File: src/rtl/gpio_host_master_pkg.sv
// Shared definitions for the host-side NPU GPIO link master: bus widths,
// command opcodes, FSM state encoding and the state-to-opcode mapping.
package gpio_host_master_pkg;

   localparam int CMD_W  = 4;
   localparam int DATA_W = 48;
   localparam int RES_W  = 16;

   // Command nibble driven onto the NPU gpio_io_i pins; bit1 of START carries the mode.
   localparam logic [CMD_W-1:0] OP_NOP      = 4'b0000;
   localparam logic [CMD_W-1:0] OP_START_M0 = 4'b0001;
   localparam logic [CMD_W-1:0] OP_START_M1 = 4'b0011;
   localparam logic [CMD_W-1:0] OP_READ     = 4'b0100;

   typedef enum logic [2:0] {
      ST_IDLE  = 3'd0,
      ST_START = 3'd1,
      ST_WAIT  = 3'd2,
      ST_READ  = 3'd3,
      ST_LAT   = 3'd4,
      ST_DRAIN = 3'd5
   } gpio_state_e;

   // Opcode the pins must carry while the FSM sits in a given state.
   function automatic logic [CMD_W-1:0] state_opcode(input gpio_state_e st, input logic mode);
      logic [CMD_W-1:0] op;
      op = OP_NOP;
      case (st)
         ST_START: op = mode ? OP_START_M1 : OP_START_M0;
         ST_READ:  op = OP_READ;
         default:  op = OP_NOP;
      endcase
      return op;
   endfunction

endpackage

File: src/rtl/gpio_word_unpacker.sv
// Loads one 48-bit NPU word and serializes it as three 16-bit halfwords
// (r0, r1, r2) on a valid/ready stream. The last flag rides on r2 of a word
// that was loaded with load_last set. word_done pulses when r2 is accepted.
// Handshake: a halfword transfers on a cycle where res_valid and res_ready are
// both high; while res_ready is low the presented halfword and flags hold.
module gpio_word_unpacker
   import gpio_host_master_pkg::*;
(
   input  logic              clk,
   input  logic              rst_n,
   input  logic              load,
   input  logic [DATA_W-1:0] load_data,
   input  logic              load_last,
   output logic              res_valid,
   output logic [RES_W-1:0]  res_data,
   output logic              res_last,
   input  logic              res_ready,
   output logic              word_done
);

   logic [DATA_W-1:0] word_q, word_d;
   logic [1:0]        phase_q, phase_d;
   logic              valid_q, valid_d;
   logic              last_q, last_d;
   logic              fire;

   assign fire = valid_q & res_ready;

   // Next-state: load a fresh word, or advance one halfword per accepted transfer.
   always_comb begin
      word_d  = word_q;
      phase_d = phase_q;
      valid_d = valid_q;
      last_d  = last_q;
      if (load) begin
         word_d  = load_data;
         phase_d = 2'd0;
         valid_d = 1'b1;
         last_d  = load_last;
      end else if (fire) begin
         if (phase_q == 2'd2) begin
            phase_d = 2'd0;
            valid_d = 1'b0;
         end else begin
            phase_d = phase_q + 2'd1;
         end
      end
   end

   // Serializer state registers.
   always_ff @(posedge clk or negedge rst_n) begin
      if (!rst_n) begin
         word_q  <= '0;
         phase_q <= 2'd0;
         valid_q <= 1'b0;
         last_q  <= 1'b0;
      end else begin
         word_q  <= word_d;
         phase_q <= phase_d;
         valid_q <= valid_d;
         last_q  <= last_d;
      end
   end

   // Halfword select for the current phase.
   always_comb begin
      res_data = word_q[15:0];
      case (phase_q)
         2'd1:    res_data = word_q[31:16];
         2'd2:    res_data = word_q[47:32];
         default: res_data = word_q[15:0];
      endcase
   end

   assign res_valid = valid_q;
   assign res_last  = valid_q & last_q & (phase_q == 2'd2);
   assign word_done = fire & (phase_q == 2'd2);

endmodule

File: src/rtl/gpio_host_master.sv
// Host-side master of the NPU GPIO link. One request issues START (mode 0/1)
// for CMD_HOLD cycles, waits CAL_WAIT NOP cycles, then NUM_READS times issues
// READ for CMD_HOLD cycles, waits the read latency, captures gpio_data_i and
// streams it out as three halfwords.
// Optional build macro GPIO_HOST_SYNC_EN: gpio_data_i goes through a 2-flop
// synchronizer and the latency phase is stretched by 2 cycles to match.
// Request handshake: a request is taken on a cycle with req_valid and req_ready
// both high; req_valid while busy is dropped, not queued.
module gpio_host_master
   import gpio_host_master_pkg::*;
#(
   parameter int CMD_HOLD  = 4,
   parameter int CAL_WAIT  = 512,
   parameter int RD_LAT    = 2,
   parameter int NUM_READS = 4
) (
   input  logic              sys_clk,
   input  logic              rst_n,
   input  logic              req_valid,
   input  logic              req_mode,
   output logic              req_ready,
   output logic [CMD_W-1:0]  gpio_cmd_o,
   input  logic [DATA_W-1:0] gpio_data_i,
   output logic              res_valid,
   output logic [RES_W-1:0]  res_data,
   output logic              res_last,
   input  logic              res_ready,
   output logic              busy,
   output logic [2:0]        dbg_state
);

`ifdef GPIO_HOST_SYNC_EN
   localparam int LAT_LEN = RD_LAT + 2;
`else
   localparam int LAT_LEN = RD_LAT;
`endif

   localparam int HW_MAX  = (CMD_HOLD > LAT_LEN) ? CMD_HOLD : LAT_LEN;
   localparam int CNT_MAX = (HW_MAX > CAL_WAIT) ? HW_MAX : CAL_WAIT;
   localparam int CNT_W   = $clog2(CNT_MAX + 1);
   localparam int WCNT_W  = $clog2(NUM_READS + 1);

   localparam logic [CNT_W-1:0]  HOLD_LAST = CNT_W'(CMD_HOLD - 1);
   localparam logic [CNT_W-1:0]  WAIT_LAST = CNT_W'(CAL_WAIT - 1);
   localparam logic [CNT_W-1:0]  LAT_LAST  = CNT_W'(LAT_LEN - 1);
   localparam logic [WCNT_W-1:0] WORD_LAST = WCNT_W'(NUM_READS - 1);

   gpio_state_e       state_q, state_d;
   logic [CNT_W-1:0]  cnt_q, cnt_d;
   logic [WCNT_W-1:0] word_cnt_q, word_cnt_d;
   logic              mode_q, mode_d;
   logic [CMD_W-1:0]  cmd_q, cmd_d;
   logic              load;
   logic              load_last;
   logic              word_done;
   logic [DATA_W-1:0] sample_data;

`ifdef GPIO_HOST_SYNC_EN
   logic [DATA_W-1:0] sync1_q, sync1_d;
   logic [DATA_W-1:0] sync2_q, sync2_d;

   // Synchronizer stage inputs.
   always_comb begin
      sync1_d = gpio_data_i;
      sync2_d = sync1_q;
   end

   // Two-flop synchronizer on the NPU data bus.
   always_ff @(posedge sys_clk or negedge rst_n) begin
      if (!rst_n) begin
         sync1_q <= '0;
         sync2_q <= '0;
      end else begin
         sync1_q <= sync1_d;
         sync2_q <= sync2_d;
      end
   end

   assign sample_data = sync2_q;
`else
   assign sample_data = gpio_data_i;
`endif

   // Sequencer: next state, phase counters, capture strobe and the next command nibble.
   always_comb begin
      state_d    = state_q;
      cnt_d      = cnt_q;
      word_cnt_d = word_cnt_q;
      mode_d     = mode_q;
      load       = 1'b0;
      load_last  = 1'b0;
      case (state_q)
         ST_IDLE: begin
            if (req_valid) begin
               mode_d     = req_mode;
               word_cnt_d = '0;
               cnt_d      = '0;
               state_d    = ST_START;
            end
         end
         ST_START: begin
            if (cnt_q == HOLD_LAST) begin
               cnt_d   = '0;
               state_d = ST_WAIT;
            end else begin
               cnt_d = cnt_q + CNT_W'(1);
            end
         end
         ST_WAIT: begin
            if (cnt_q == WAIT_LAST) begin
               cnt_d   = '0;
               state_d = ST_READ;
            end else begin
               cnt_d = cnt_q + CNT_W'(1);
            end
         end
         ST_READ: begin
            if (cnt_q == HOLD_LAST) begin
               cnt_d   = '0;
               state_d = ST_LAT;
            end else begin
               cnt_d = cnt_q + CNT_W'(1);
            end
         end
         ST_LAT: begin
            if (cnt_q == LAT_LAST) begin
               // Capture happens on the edge that closes the last latency cycle.
               cnt_d     = '0;
               load      = 1'b1;
               load_last = (word_cnt_q == WORD_LAST);
               state_d   = ST_DRAIN;
            end else begin
               cnt_d = cnt_q + CNT_W'(1);
            end
         end
         ST_DRAIN: begin
            if (word_done) begin
               word_cnt_d = word_cnt_q + WCNT_W'(1);
               state_d    = (word_cnt_q == WORD_LAST) ? ST_IDLE : ST_READ;
            end
         end
         default: begin
            state_d = ST_IDLE;
            cnt_d   = '0;
         end
      endcase
      // The pin register follows the state being entered, so the opcode is
      // aligned with the state and can only change on phase boundaries.
      cmd_d = state_opcode(state_d, mode_d);
   end

   // Sequencer and command pin registers.
   always_ff @(posedge sys_clk or negedge rst_n) begin
      if (!rst_n) begin
         state_q    <= ST_IDLE;
         cnt_q      <= '0;
         word_cnt_q <= '0;
         mode_q     <= 1'b0;
         cmd_q      <= OP_NOP;
      end else begin
         state_q    <= state_d;
         cnt_q      <= cnt_d;
         word_cnt_q <= word_cnt_d;
         mode_q     <= mode_d;
         cmd_q      <= cmd_d;
      end
   end

   gpio_word_unpacker u_unpacker (
      .clk       (sys_clk),
      .rst_n     (rst_n),
      .load      (load),
      .load_data (sample_data),
      .load_last (load_last),
      .res_valid (res_valid),
      .res_data  (res_data),
      .res_last  (res_last),
      .res_ready (res_ready),
      .word_done (word_done)
   );

   assign gpio_cmd_o = cmd_q;
   assign req_ready  = (state_q == ST_IDLE);
   assign busy       = (state_q != ST_IDLE);
   assign dbg_state  = state_q;

endmodule
File: config.mk
export PLATFORM = ihp-sg13g2
export DESIGN_NAME = gpio_host_master
export DESIGN_NICKNAME = d
export VERILOG_FILES = /design/src/rtl/gpio_host_master_pkg.sv /design/src/rtl/gpio_word_unpacker.sv /design/src/rtl/gpio_host_master.sv
export SDC_FILE = /design/constraint.sdc
export NUM_CORES = 1
export LEC_CHECK = 0
export CAP_MARGIN = 30
export CORE_AREA = 24 24 155 158
export DETAILED_ROUTE_END_ITERATION = 6
export DIE_AREA = 0 0 179 182
export DONT_BUFFER_PORTS = 1
export HOLD_SLACK_MARGIN = 0.12
export PLACE_DENSITY_LB_ADDON = 0.15
export SLEW_MARGIN = 5
export SYNTH_ARGS = -nofsm -noshare
export SYNTH_HDL_FRONTEND = slang
export SYNTH_SLANG_ARGS = --single-unit
File: constraint.sdc
create_clock -name sys_clk -period 1.2 [get_ports sys_clk]
set_input_delay 0.36 -clock sys_clk [delete_from_list [all_inputs] [get_ports sys_clk]]
set_output_delay 0.36 -clock sys_clk [all_outputs]
set_load 0.02 [all_outputs]
==> results by stage, run 1 <==
Timing:
- The shortest period the worst path allows is 1.43 ns.
- The number of failing setup endpoints in the final timing report is 19.
- The final period utilization is 1.19.
- At the pin with the least slew margin, the transition time is 0.210 ns.
- The relative slew slack is 0.916.
- The minimum hold slack is 0.137 ns.
- The number of max-fanout violations in the final report is 1.
- The final count of hold timing violations was 0.
- The number of pins exceeding their max-slew limit in the final report is 0.
- The final clock skew is 0.00379 ns.
- The final critical-path setup slack is -0.227 ns.
- Based on the critical path, the design can be clocked at up to 701 MHz.
- Setup repair after global routing could not meet its margin everywhere.

Clocking:
- For the worst-skew pair, the clock arrives at the later sink with an insertion delay of 0.33 ns.
- The cell sitting at the root of the clock tree is a buf_4.
- TritonCTS built the clock tree.
- CTS built an H-tree with a depth of 4.
- The clock transition at the registers of the reported paths is 0.03 ns.
- Counting along the longest clock path gives a buffer depth of 2.
- Buffers inserted during clock tree synthesis total 17.
- For this design, the sink count on the clock tree is 72.

Finish:
- The number of standard cells in the layout, taps in and fillers out is 454.
- Of the cells placed in the final design, the portion with a size suffix greater than 1 is 0.247.
- The final standard cell utilization of the core is 0.509.
- The number of nets in the layout is 501.
- From synthesis to final layout, the design area changed by 27.4%.
- 0 antenna diodes ended up in the layout.

Run status:
- The flow ran to the end, but the final reports show violations.
- The checks that failed: max-fanout violations, negative setup slack.

Placement:
- Once detailed placement completed, the half-perimeter wirelength came to 9.42 mm.
- The final weighted congestion in routability-driven placement is 0.525.
- The number of buffers added on ports is 0.
- Including well taps, the total number of placed cells is 401.

Pwr:
- For this design the ratio of total power to cell area is 577 nW/um2.
- The worst-case IR drop observed on VDD is 4.39 mV.
- The analysis attributes to cell leakage a power of 0.579 uW.

Critical path:
- Along the worst path, the maximum fanout reaches 8.
- STA classifies the critical path endpoint as an output pin.
- The most numerous cell type found on the critical path is buf_8.
- In this design, the stage delay of the slowest critical-path cell is 0.20 ns.
- The data arrival time of the critical path is 1.07 ns.
- Traced cell by cell, the critical path runs through buf_8 > buf_16 > mux2_1 > nor2_2 > a21oi_2 > buf_8.
- The data required time of the worst path is 0.84 ns.
- The cell with the largest stage delay on the worst path is dfrbpq_2.
- STA classifies the critical path startpoint as a flip-flop.
- The worst setup path is of the flip-flop to output pin kind.

Logic synthesis:
- The fraction of synthesized cell area in xor and xnor cells is 0.0130.
- In this run the cell area of the synthesized design comes to 6700 um2.
- The mean area per synthesized cell is 19.3 um2.
- After synthesis, the largest family of logic cells by area is multiplexers.
- The count of warnings emitted by yosys is 1.
- The compound-cell area share of the yosys netlist came to 0.0837.
- The count of state elements after synthesis is 72.
- Of the total synthesized cell area, the portion taken by AND, OR, NAND and NOR gates is 0.145.
- In the synthesized netlist, the number of instances is 347.
- The net count after synthesis is 400.
- For this run, the register share of the synthesized area comes to 0.527.
- The multiplexer fraction of the synthesized cell area is 0.181.
- Synthesis instantiated 28 different standard cells from the library.

Drt:
- The aggregate routed wire length is 13.0 mm.
- The first-pass iteration count of the detailed router is 4.
- After detailed routing, the average wire length per cell comes to 28.7 um.
- The vias after detailed routing is 2683.
- The count of unresolved DRC violations after routing is 0.
- In this run, the number of DRC markers left after iteration 0 of detailed routing was 88.
- The count of antenna-violating nets left after detailed routing is 0.
- The via density per instance is 5.91.

Die:
- The count of standard-cell rows is 34.
- The area of the core is 16800 um2.
- For this design the top-level I/O count stands at 80.
- The width of the chip is 179 um.
- The number of well taps is 0.
- The initial cell density of the core is 0.399.
- The height of the die is 182 um.
- The floorplan step defined a die boundary enclosing 32600 um2.

Flow run:
- The max-capacitance violation count is 0.

Global routing:
- In the global route stage, overall resource usage came out at 0.0535.
- The initial antenna violation count was 0.
- The maximum number of pins on one net before global-route repair is 73.
- The total overflow reported by the global router is 0.
- The global-route wire length before repair is 19.5 mm.
- The number of global-route vias before repair is 2890.

Worst hold path:
- The type of the worst min-delay path is primary input to async pin.
## registers in the layout, indices dropped and copies added (netlist names)
register and cells:
dbg_state 3, word_cnt_q 3, gpio_cmd_o 3, u_unpacker.last_q 1
u_unpacker.phase_q 2, mode_q 1, u_unpacker.res_valid 1, u_unpacker.word_q 48
cnt_q 10
## per-stage QoR
stage	cell area, um2	power [uW]	TNS, ns	setup WS [ns]
finish	8530	4920	-3.61	-0.227
global placement	7270	3250	0	0.0147
global route	8530	5080	-5.94	-0.318
floorplan	6700	3260	0	0.00795
detailed placement	7270	3250	-0.0101	-0.00876
CTS	8000	4960	-4.13	-0.249
## power by group
group	switching, uW	total, uW	internal (uW)
clock	676	1700	1020
sequential	0	3220	3220
combinational	1.55	3.38	1.75
## cell usage in the layout, fill, tap and decap left out, types with 4 or more instances in the layout
cell,count
inv_1,18
mux2_1,67
nor2_1,19
nand2_1,14
nor2_2,15
buf_1,48
buf_8,42
buf_16,8
nor2b_1,7
buf_2,19
nor4_2,4
nand2b_1,21
a21oi_1,17
dfrbpq_1,65
or3_1,4
xnor2_1,6
a21o_1,4
nor3_1,10
a21oi_2,8
o21ai_1,30
dfrbpq_2,7
## kinds of logic after synthesis
group / after synthesis
flops: 72
simple gates: 109
compound gates: 60
xor+xnor: 6
other cells: 1
mux: 67
buf+inv: 32
## cell type report
| cell class | instances | area [um2] |
|---|---|---|
| Tie cell | 1 | 7.26 |
| Fill cell | 950 | 8250 |
| Inverter | 11 | 61.7 |
| Multi-Input combinational cell | 242 | 2960 |
| Clock buffer | 17 | 392 |
| Clock inverter | 8 | 43.5 |
| Timing Repair Buffer | 103 | 1530 |
| Sequential cell | 72 | 3540 |
## what timing repair did
action                     4_1_cts  5_1_grt
hold buffers                     0        1
gates resized for setup         30       50
pin swaps                       14       17
hold endpoints to repair         0        1
setup endpoints to repair       26       64
setup buffers                    7       24
cloned                           0        0
## worst paths after layout
kind / from / endpoint / slack (ns) / cells after the start
max: u_unpacker.phase_q[0] / res_data[9] / -0.23 / 6
max in group asynchronous: rst_n / u_unpacker.word_q[11] / 1.02 / 0
min reg2reg: mode_q / mode_q / 0.30 / 2
max reg2reg: u_unpacker.phase_q[0] / word_cnt_q[2] / -0.01 / 9
min: rst_n / gpio_cmd_o[1] / 0.14 / 0
min in group sys_clk: req_mode / mode_q / 0.14 / 2
## cell usage after synthesis
cell | instances | area, um2
a21o_1 | 4 | 50.8
a21oi_1 | 25 | 227
a22oi_1 | 1 | 10.8
and2_1 | 2 | 18.1
buf_1 | 11 | 79.8
buf_2 | 2 | 18.1
buf_4 | 2 | 29.0
buf_8 | 6 | 142
dfrbpq_1 | 72 | 3530
inv_1 | 11 | 59.9
mux2_1 | 67 | 1220
nand2_1 | 15 | 109
nand2_2 | 1 | 10.9
nand2b_1 | 21 | 191
nand3_1 | 2 | 18.1
nand3b_1 | 1 | 12.7
nand4_1 | 2 | 21.8
nor2_1 | 34 | 247
nor2b_1 | 8 | 72.6
nor3_1 | 11 | 99.8
nor3_2 | 1 | 16.3
nor4_1 | 2 | 21.8
nor4_2 | 3 | 65.3
o21ai_1 | 30 | 272
or2_1 | 2 | 18.1
or3_1 | 4 | 50.8
tielo | 1 | 7.26
xnor2_1 | 6 | 87.1
## critical path: cells and delay by family (launching register included)
family / cells / cell delay, ns
simple gates: 1 / 0.07
buf+inv: 3 / 0.27
compound gates: 1 / 0.04
flops: 1 / 0.20
mux: 1 / 0.16
## metal layers
metal | up-vias | wire length (um) | track usage
Metal5 | - | 3 | 0
Metal4 | 2 | 37 | 0
Metal3 | 13 | 6200 | 0.0957
Metal2 | 1211 | 6780 | 0.120
Metal1 | 1457 | - | -
(Power assumes the default switching activity.)
==> run 2, diff against run 1 <==
--- a/config.mk
+++ b/config.mk
@@ -5,12 +5,15 @@
 export SDC_FILE = /design/constraint.sdc
 export NUM_CORES = 1
 export LEC_CHECK = 0
+export ABC_AREA = 1
+export ABC_CLOCK_PERIOD_IN_PS = 1200
 export CAP_MARGIN = 30
-export CORE_AREA = 24 24 155 158
+export CORE_AREA = 24 24 153 156
 export DETAILED_ROUTE_END_ITERATION = 6
-export DIE_AREA = 0 0 179 182
+export DIE_AREA = 0 0 177 180
 export DONT_BUFFER_PORTS = 1
 export HOLD_SLACK_MARGIN = 0.12
+export MAX_ROUTING_LAYER = Metal4
 export PLACE_DENSITY_LB_ADDON = 0.15
 export SLEW_MARGIN = 5
 export SYNTH_ARGS = -nofsm -noshare
==> run 2 against run 1 <==
The run still ends with max-fanout violations, negative setup slack unresolved; utilization shrank 0.97 points; power grew 89%; critical path depth is 1 higher; non-clock buffer count up 14; final cell count rose by 17%; worst hold slack lost 0.0041 ns; wire length decreased by 2.2%; clock skew increased by 0.00090 ns; flip-flop and latch count unchanged; clock power about the same; critical endpoint is now res_data[12]; highest routed layer is now Metal4.
==> results by stage, run 2 <==
Drt:
- Wire segments on Metal4 add up to 66 um in the final route.
- In the routed design, unresolved DRC markers number 0.
- The detail-routed net length per standard cell is 23.9 um.
- In this run, the number of DRC markers left after iteration 0 of detailed routing was 162.
- After detailed routing, no signal wire sits above Metal4.
- The first-pass iteration count of the detailed router is 4.
- In the final routing, the length of wire on Metal2 measures 6.81 mm.
- In this run the remaining antenna-violating nets after routing total 0.
- Detailed routing inserted a total of 2870 vias.
- Using the TritonRoute via totals, the vias-per-cell ratio works out to 5.38.
- The aggregate routed wire length is 12.7 mm.
- Detailed routing placed a total of 5.87 mm of wire on Metal3.

Critical path:
- The worst-case register-to-register setup slack is 0.08 ns.
- For this design, the slowest cell found on the critical path is dfrbpq_2.
- On the worst path, the slowest cell contributes a delay of 0.20 ns.
- The kind of launch point of the worst setup path is a flip-flop.
- In this run the worst path has a maximum fanout of 7.
- Data arrives at the worst endpoint at 1.08 ns.
- The capturing point of the worst reg2reg path is u_unpacker.word_q[6].
- The critical path goes through inv_4 > nor2_2 > buf_8 > buf_16 > a22oi_1 > o21ai_1 > buf_2.
- Counting cells, the worst reg-to-reg path comes to 10.
- Counting buffers and inverters, the worst setup path is 7 cells deep.
- The nature of the critical path endpoint is an output pin.
- The number of buffers and inverters on the critical path is 4.
- The data required time of the worst path is 0.84 ns.
- The kind of cell adding the most delay to the critical path is buffers and inverters.
- The startpoint of the most critical register-to-register path is dbg_state[0].
- The type of the worst setup path is flip-flop to output pin.

Finish:
- The synthesis-to-layout area growth is 26.5%.
- After the last flow step, the layout net total stands at 580.
- The library cells used most frequently in the layout, excluding fill and tap cells, are inv_1 (76), o21ai_1 (69), dfrbpq_1 (67), nand2_1 (49), dlygate4sd3_1 (42).
- The largest registers in the layout are u_unpacker.word_q (48), cnt_q (10).
- The commonest non-fill, non-tap cell in the layout is inv_1.
- The number of inserted diodes is 0.
- In the final layout, the share of cells above drive strength 1 is 0.225.
- Counting flops per register, the top entry is u_unpacker.word_q.
- The flip-flop count of the largest register after layout is 48.

Die:
- In this run the vertical extent of the chip is 180 um.
- The die area is 31900 um2.
- The floorplan step set the die width to 177 um.
- In this run the count of I/O pins placed on the die edge is 80.
- The count of standard-cell rows is 34.
- The area of the core is 16500 um2.
- For this configuration, the core starts out at a cell density of 0.394.
- The number of well taps is 0.

Logic synthesis:
- Averaged over all synthesized cells, the footprint is 16.0 um2.
- The post-synthesis share of cell area spent on and, or, nand and nor gates is 0.192.
- Counting every instance in the synthesized netlist gives 407.
- By count the netlist is led by dfrbpq_1 (72), inv_1 (72), o21ai_1 (69).
- dfrbpq_1 takes more of the synthesized area than any other cell.
- The area of the mapped netlist is 6520 um2.
- The fraction of synthesized cell area in xor and xnor cells is 0.
- For this run, the number of Yosys warnings is 1.
- Of the post-synthesis cell area, the dominant cell type holds 0.541.
- The share of synthesized area occupied by flip-flops and latches is 0.541.
- The net count after synthesis is 460.
- By area the synthesized netlist is led by dfrbpq_1 (54%), o21ai_1 (9.6%), inv_1 (6.0%).
- The synthesized netlist contains 26 unique library cells.
- The compound-cell area share of the yosys netlist is 0.146.
- The prevailing post-synth register cell is dfrbpq_1.
- The multiplexer fraction of the synthesized cell area is 0.
- By area, the combinational part of the netlist is dominated by simple AND/OR/NAND/NOR gates.
- The count of state elements after synthesis is 72.

Clocking:
- In this run the deepest clock path goes through 2 buffers.
- In this run, CTS created clock tree buffers numbering 17.
- The total number of clock tree sinks is 72.
- In this run the clock root is driven by a buf_4.
- At the later pin of the worst-skew pair, clock insertion delay measures 0.33 ns.
- The clock transition at the registers of the reported paths is 0.03 ns.
- TritonCTS built the clock tree.
- The number of levels in the clock H-tree is 4.

Timing:
- The shortest period the worst path allows is 1.44 ns.
- The number of pins exceeding their max-slew limit in the final report came to 0.
- Setup violations remaining at the end of the flow were counted as 17.
- The number of max-fanout violations in the final report is 1.
- The slew of the pin with the lowest slew margin is 0.188 ns.
- Setup slack on the critical path of the routed design comes to -0.236 ns.
- The final period utilization is 1.20.
- Clock skew on the completed layout was measured at 0.00469 ns.
- The achievable frequency is 697 MHz.
- The final count of hold timing violations is 0.
- Setup repair after global routing could not meet its margin everywhere.
- The tightest hold path in the finished design has a slack of 0.133 ns.
- The worst pin sits at a relative slew slack of 0.925.

Worst hold path:
- The path class of the tightest hold or removal check is primary input to async pin.

Global routing:
- In the global route stage, overall resource usage came out at 0.0766.
- The number of global-route vias before repair was 3136.
- The global-route wire length before repair is 20.1 mm.
- Entering global routing, the biggest net connects 73 pins.
- The total overflow reported by the global router is 0.
- The initial antenna violation count is 0.

Placement:
- The worst slack at placement is 0.00765 ns.
- The HPWL after detailed placement is 9.27 mm.
- Buffers placed on the I/O ports in this run total 0.
- The final weighted congestion in routability-driven placement is 0.639.

Pwr:
- Power spread over the standard cell area amounts to 1130 nW/um2.
- In this run the static leakage power is 0.581 uW.
- Across the VDD grid, the largest voltage drop is 14.7 mV.

Run status:
- The flow ran to the end, but the final reports show violations.
- The checks that failed: max-fanout violations, negative setup slack.

Flow run:
- The tool flagged a number of max-cap violations equal to 0.
-- run 2: cell types whose count changed after synthesis, moves of 5 or more --
cell / before / now
a21oi_1: 25 / 12
a22oi_1: 1 / 16
nor2b_1: 8 / 2
nand3_1: 2 / 7
nand2_2: 1 / 32
inv_1: 11 / 72
nand2_1: 15 / 52
buf_1: 11 / 3
nand2b_1: 21 / 3
nor2_2: 0 / 5
xnor2_1: 6 / 0
o21ai_1: 30 / 69
mux2_1: 67 / 0
-- run 2: power breakdown --
| group | switching [uW] | total, uW | internal (uW) |
|---|---|---|---|
| Sequential | 304 | 4600 | 4290 |
| Combinational | 1710 | 3040 | 1340 |
| Clock | 652 | 1680 | 1020 |
-- run 2: how the worst max path moves through the flow --
stage | from | end | slack (ns)
after CTS | u_unpacker.phase_q[1] | res_data[15] | -0.25
after detailed placement | u_unpacker.phase_q[1] | res_data[5] | 0.008
after global routing | u_unpacker.phase_q[1] | res_data[15] | -0.32
final | u_unpacker.phase_q[1] | res_data[12] | -0.24
after floorplan | u_unpacker.phase_q[1] | res_data[0] | 0.03
after global placement | u_unpacker.phase_q[1] | res_data[4] | 0.02
-- run 2: logic make-up after synthesis --
logic type	Yosys count
compound gates	100
buf+inv	89
flops	72
other cells	1
simple gates	145
-- run 2: layout make-up --
type	instances	area, um2
fillers	960	8290
flip-flops and latches	72	3540
multi-input cells	245	2220
repair buffers	117	1640
inverters	73	410
clock buffers	17	392
clock inverters	8	43.5
tie cells	1	7.26
-- run 2: through the flow --
stage / TNS (ns) / util / cells / power [uW] / area [um2]
after floorplan: 0 / - / 407 / 6300 / 6520
after global placement: 0 / 0.410 / 449 / 7320 / 6780
after detailed placement: 0 / 0.410 / 449 / 7350 / 6780
after CTS: -3.72 / 0.479 / 518 / 9290 / 7920
after global routing: -4.93 / 0.499 / 533 / 9900 / 8250
final: -3.46 / 0.499 / 533 / 9320 / 8250
-- run 2: metal layers --
metal   track usage  up-vias
Metal5            -        -
Metal2        0.130     1262
Metal3       0.0951       13
Metal1            -     1595
Metal4            0        0
-- run 2: what timing repair did --
action,CTS,global route
gates resized for setup,16,24
gates cloned,0,0
setup buffers,8,9
pin swaps,6,10
hold buffers,36,6
endpoints found under the setup margin,19,51
hold endpoints to repair,36,6
==> run 3, diff against run 2 <==
--- a/config.mk
+++ b/config.mk
@@ -6,7 +6,7 @@
 export NUM_CORES = 1
 export LEC_CHECK = 0
 export ABC_AREA = 1
-export ABC_CLOCK_PERIOD_IN_PS = 1200
+export ABC_CLOCK_PERIOD_IN_PS = 1500
 export CAP_MARGIN = 30
 export CORE_AREA = 24 24 153 156
 export DETAILED_ROUTE_END_ITERATION = 6
==> constraint.sdc (replaced) <==
create_clock -name sys_clk -period 1.5 [get_ports sys_clk]
set_input_delay 0.45 -clock sys_clk [delete_from_list [all_inputs] [get_ports sys_clk]]
set_output_delay 0.45 -clock sys_clk [all_outputs]
set_load 0.02 [all_outputs]
==> run 3 against run 2 <==
The run still ends with max-fanout violations, negative setup slack unresolved; critical path depth unchanged; critical path type unchanged; largest cell class unchanged; largest power group unchanged; first-iteration DRC count decreased by 48%; final area decreased by 14%; worst hold slack improved by 0.077 ns; non-clock buffer count decreased by 67.
==> results by stage, run 3 (synthesis results as in run 2) <==
Critical path:
- In this run the worst setup path begins at u_unpacker.phase_q[1].
- The type of the worst setup path is flip-flop to output pin.
- The kind of launch point of the worst setup path is a flip-flop.
- The maximum fanout along the worst path is 4.
- The data required time of the worst path is 1.05 ns.
- The worst register-to-register path begins at dbg_state[1].
- The data arrival time of the critical path is 1.09 ns.
- The nature of the critical path endpoint is an output pin.

Finish:
- The number of standard cells in the layout, taps in and fillers out is 466.
- In the final layout, the share of cells above drive strength 1 is 0.206.
- The number of antenna diodes in the final layout is 0.
- The final cell area excluding filler cells is 7090 um2.
- The area growth from synthesis to layout is 8.68%.
- The largest registers in the layout are u_unpacker.word_q (48), cnt_q (10).
- The flip-flop count of the largest register after layout is 48.
- Leaving out fill and tap cells, the most frequent cell in the layout is inv_1.
- In the layout the commonest cells are inv_1 (77), o21ai_1 (69), dfrbpq_1 (69), nand2_1 (50), nand2_2 (34).
- The number of nets in the layout is 513.
- For this run, the share of the core covered by cells in the final layout is 0.429.
- u_unpacker.word_q holds more flip-flops than any other register.

Timing:
- The slew of the pin with the lowest slew margin is 0.187 ns.
- The shortest period the worst path allows is 1.54 ns.
- The number of max-fanout violations in the final report is 1.
- Based on the critical path, the design can be clocked at up to 650 MHz.
- The final clock skew is 0.00754 ns.
- Setup repair after global routing could not meet its margin everywhere.
- The final count of hold timing violations is 0.
- The final period utilization is 1.03.
- Setup violations remaining at the end of the flow were counted as 11.
- The relative slew slack is 0.925.
- Across all setup checks in the final design, the least slack found is -0.0382 ns.
- The number of pins exceeding their max-slew limit in the final report is 0.

Pwr:
- The total leakage power is 0.616 uW.
- Summing internal, switching and leakage power gives 7200 uW.
- The maximum ir drop on the vdd rail is 18.2 mV.
- Power spread over the standard cell area amounts to 1020 nW/um2.

Drt:
- For this block, the initial DRC count from the detailed router was 85.
- The aggregate routed wire length is 12.3 mm.
- Before antenna repair, the detailed router went through 4 iterations.
- The via density per instance is 5.80.
- In this run the remaining antenna-violating nets after routing total 0.
- The wire length the detailed router placed on Metal2 is 6.30 mm.
- The count of unresolved DRC violations after routing is 0.
- After detailed routing, the average wire length per cell comes to 26.4 um.
- After detailed routing, the Metal4 layer carries 66 um of wire.
- The routed length on Metal3 is 5.92 mm.
- The vias after detailed routing is 2705.

Global routing:
- The number of global-route vias before repair came to 2892.
- Entering global routing, the biggest net connects 73 pins.
- The global-route wire length before repair is 19.0 mm.
- In the global route stage, overall resource usage came out at 0.0736.
- The total overflow reported by the global router is 0.
- The initial antenna violation count is 0.

Clocking:
- Clock tree synthesis found a total of 72 sinks.
- The number of buffers inserted during clock tree synthesis is 17.
- The clock transition at the registers of the reported paths is 0.03 ns.
- The clock tree root driver cell is buf_4.
- The clock latency at the later pin of the worst-skew pair is 0.33 ns.
- The number of levels in the clock H-tree is 4.
- TritonCTS built the clock tree.
- The maximum number of buffers from clock root to sink is 2.

Die:
- The number of well taps is 0.
- The initial cell density of the core is 0.394.
- The die area is 31900 um2.
- For this design the top-level I/O count stands at 80.
- The count of standard-cell rows is 34.
- Measured along the x axis, the die boundary spans 177 um.
- From bottom edge to top edge, the die measures 180 um.
- The region available for standard cell placement spans 16500 um2.

Placement:
- Summing all placed instances gives a cell area of 6530 um2.
- The count of buffers added on input and output ports is 0.
- Once detailed placement completed, the half-perimeter wirelength came to 9.19 mm.
- Once placement completed, the tool counted placed cells totaling 435.
- Routability-driven placement finished with a final weighted congestion of 0.642.

Worst hold path:
- The start point of the worst min-delay path is gpio_data_i[27].
- The type of the worst min-delay path is primary input to flip-flop.

Flow run:
- Max-cap violations in this run came to 0.

Run status:
- The flow ran to the end, but the final reports show violations.
- The checks that failed: max-fanout violations, negative setup slack.
[run 3: changes by cell type in the layout (fill, tap and decap cells not counted), sizes merged]
cell and change:
buf -25, dlygate4sd3 -42
[run 3: path summary, 6_finish.rpt]
check / slack, ns / cells past startpoint / endpoint
hold / removal: 0.21 / 2 / u_unpacker.word_q[27]
setup reg to reg: 0.21 / 9 / u_unpacker.word_q[4]
min in group asynchronous: 0.22 / 0 / u_unpacker.word_q[7]
max in group asynchronous: 1.21 / 0 / u_unpacker.word_q[45]
setup / recovery: -0.04 / 7 / res_data[14]
hold reg to reg: 0.29 / 2 / word_cnt_q[2]
[run 3: worst max-delay path, stage by stage, from the launching register on]
cell and delay [ns]:
dfrbpq_2 0.20, inv_4 0.03, nor2_2 0.05, inv_2 0.03, nand2_2 0.08, buf_1 0.12
o21ai_1 0.12, buf_2 0.13
[run 3: layout make-up]
class	instances	area, um2
Fill cell	1065	9450
Sequential cell	72	3530
Multi-Input combinational cell	245	2210
Timing Repair Buffer	50	488
Inverter	73	412
Clock buffer	17	392
Clock inverter	8	43.5
Tie cell	1	7.26
[run 3: per-stage QoR]
stage | worst slack (ns) | hold WS, ns | setup TNS [ns]
final | -0.0382 | 0.210 | -0.144
after global routing | -0.135 | 0.174 | -1.78
after CTS | -0.0491 | 0.185 | -0.491
after detailed placement | 0.105 | 0.285 | 0
after global placement | 0.180 | 0.282 | 0
after floorplan | 0.239 | 0.268 | 0
[run 3: routing by layer]
metal / track usage / part of all wire
Metal2: 0.123 / 0.51
Metal3: 0.0926 / 0.48
Metal4: 0 / 0.0054
Metal5: - / 0
[run 3: where the power goes]
group	internal, uW	switching, uW	total (uW)
Sequential	3430	251	3680
Combinational	857	1300	2160
Clock	819	541	1360
Total	5110	2090	7200
[run 3: timing repair]
| action | 4_1_cts | 5_1_grt |
|---|---|---|
| pin swaps | 3 | 3 |
| gates resized for setup | 15 | 6 |
| endpoints found under the setup margin | 16 | 19 |
| setup buffers | 3 | 3 |
| hold buffers | 0 | 0 |
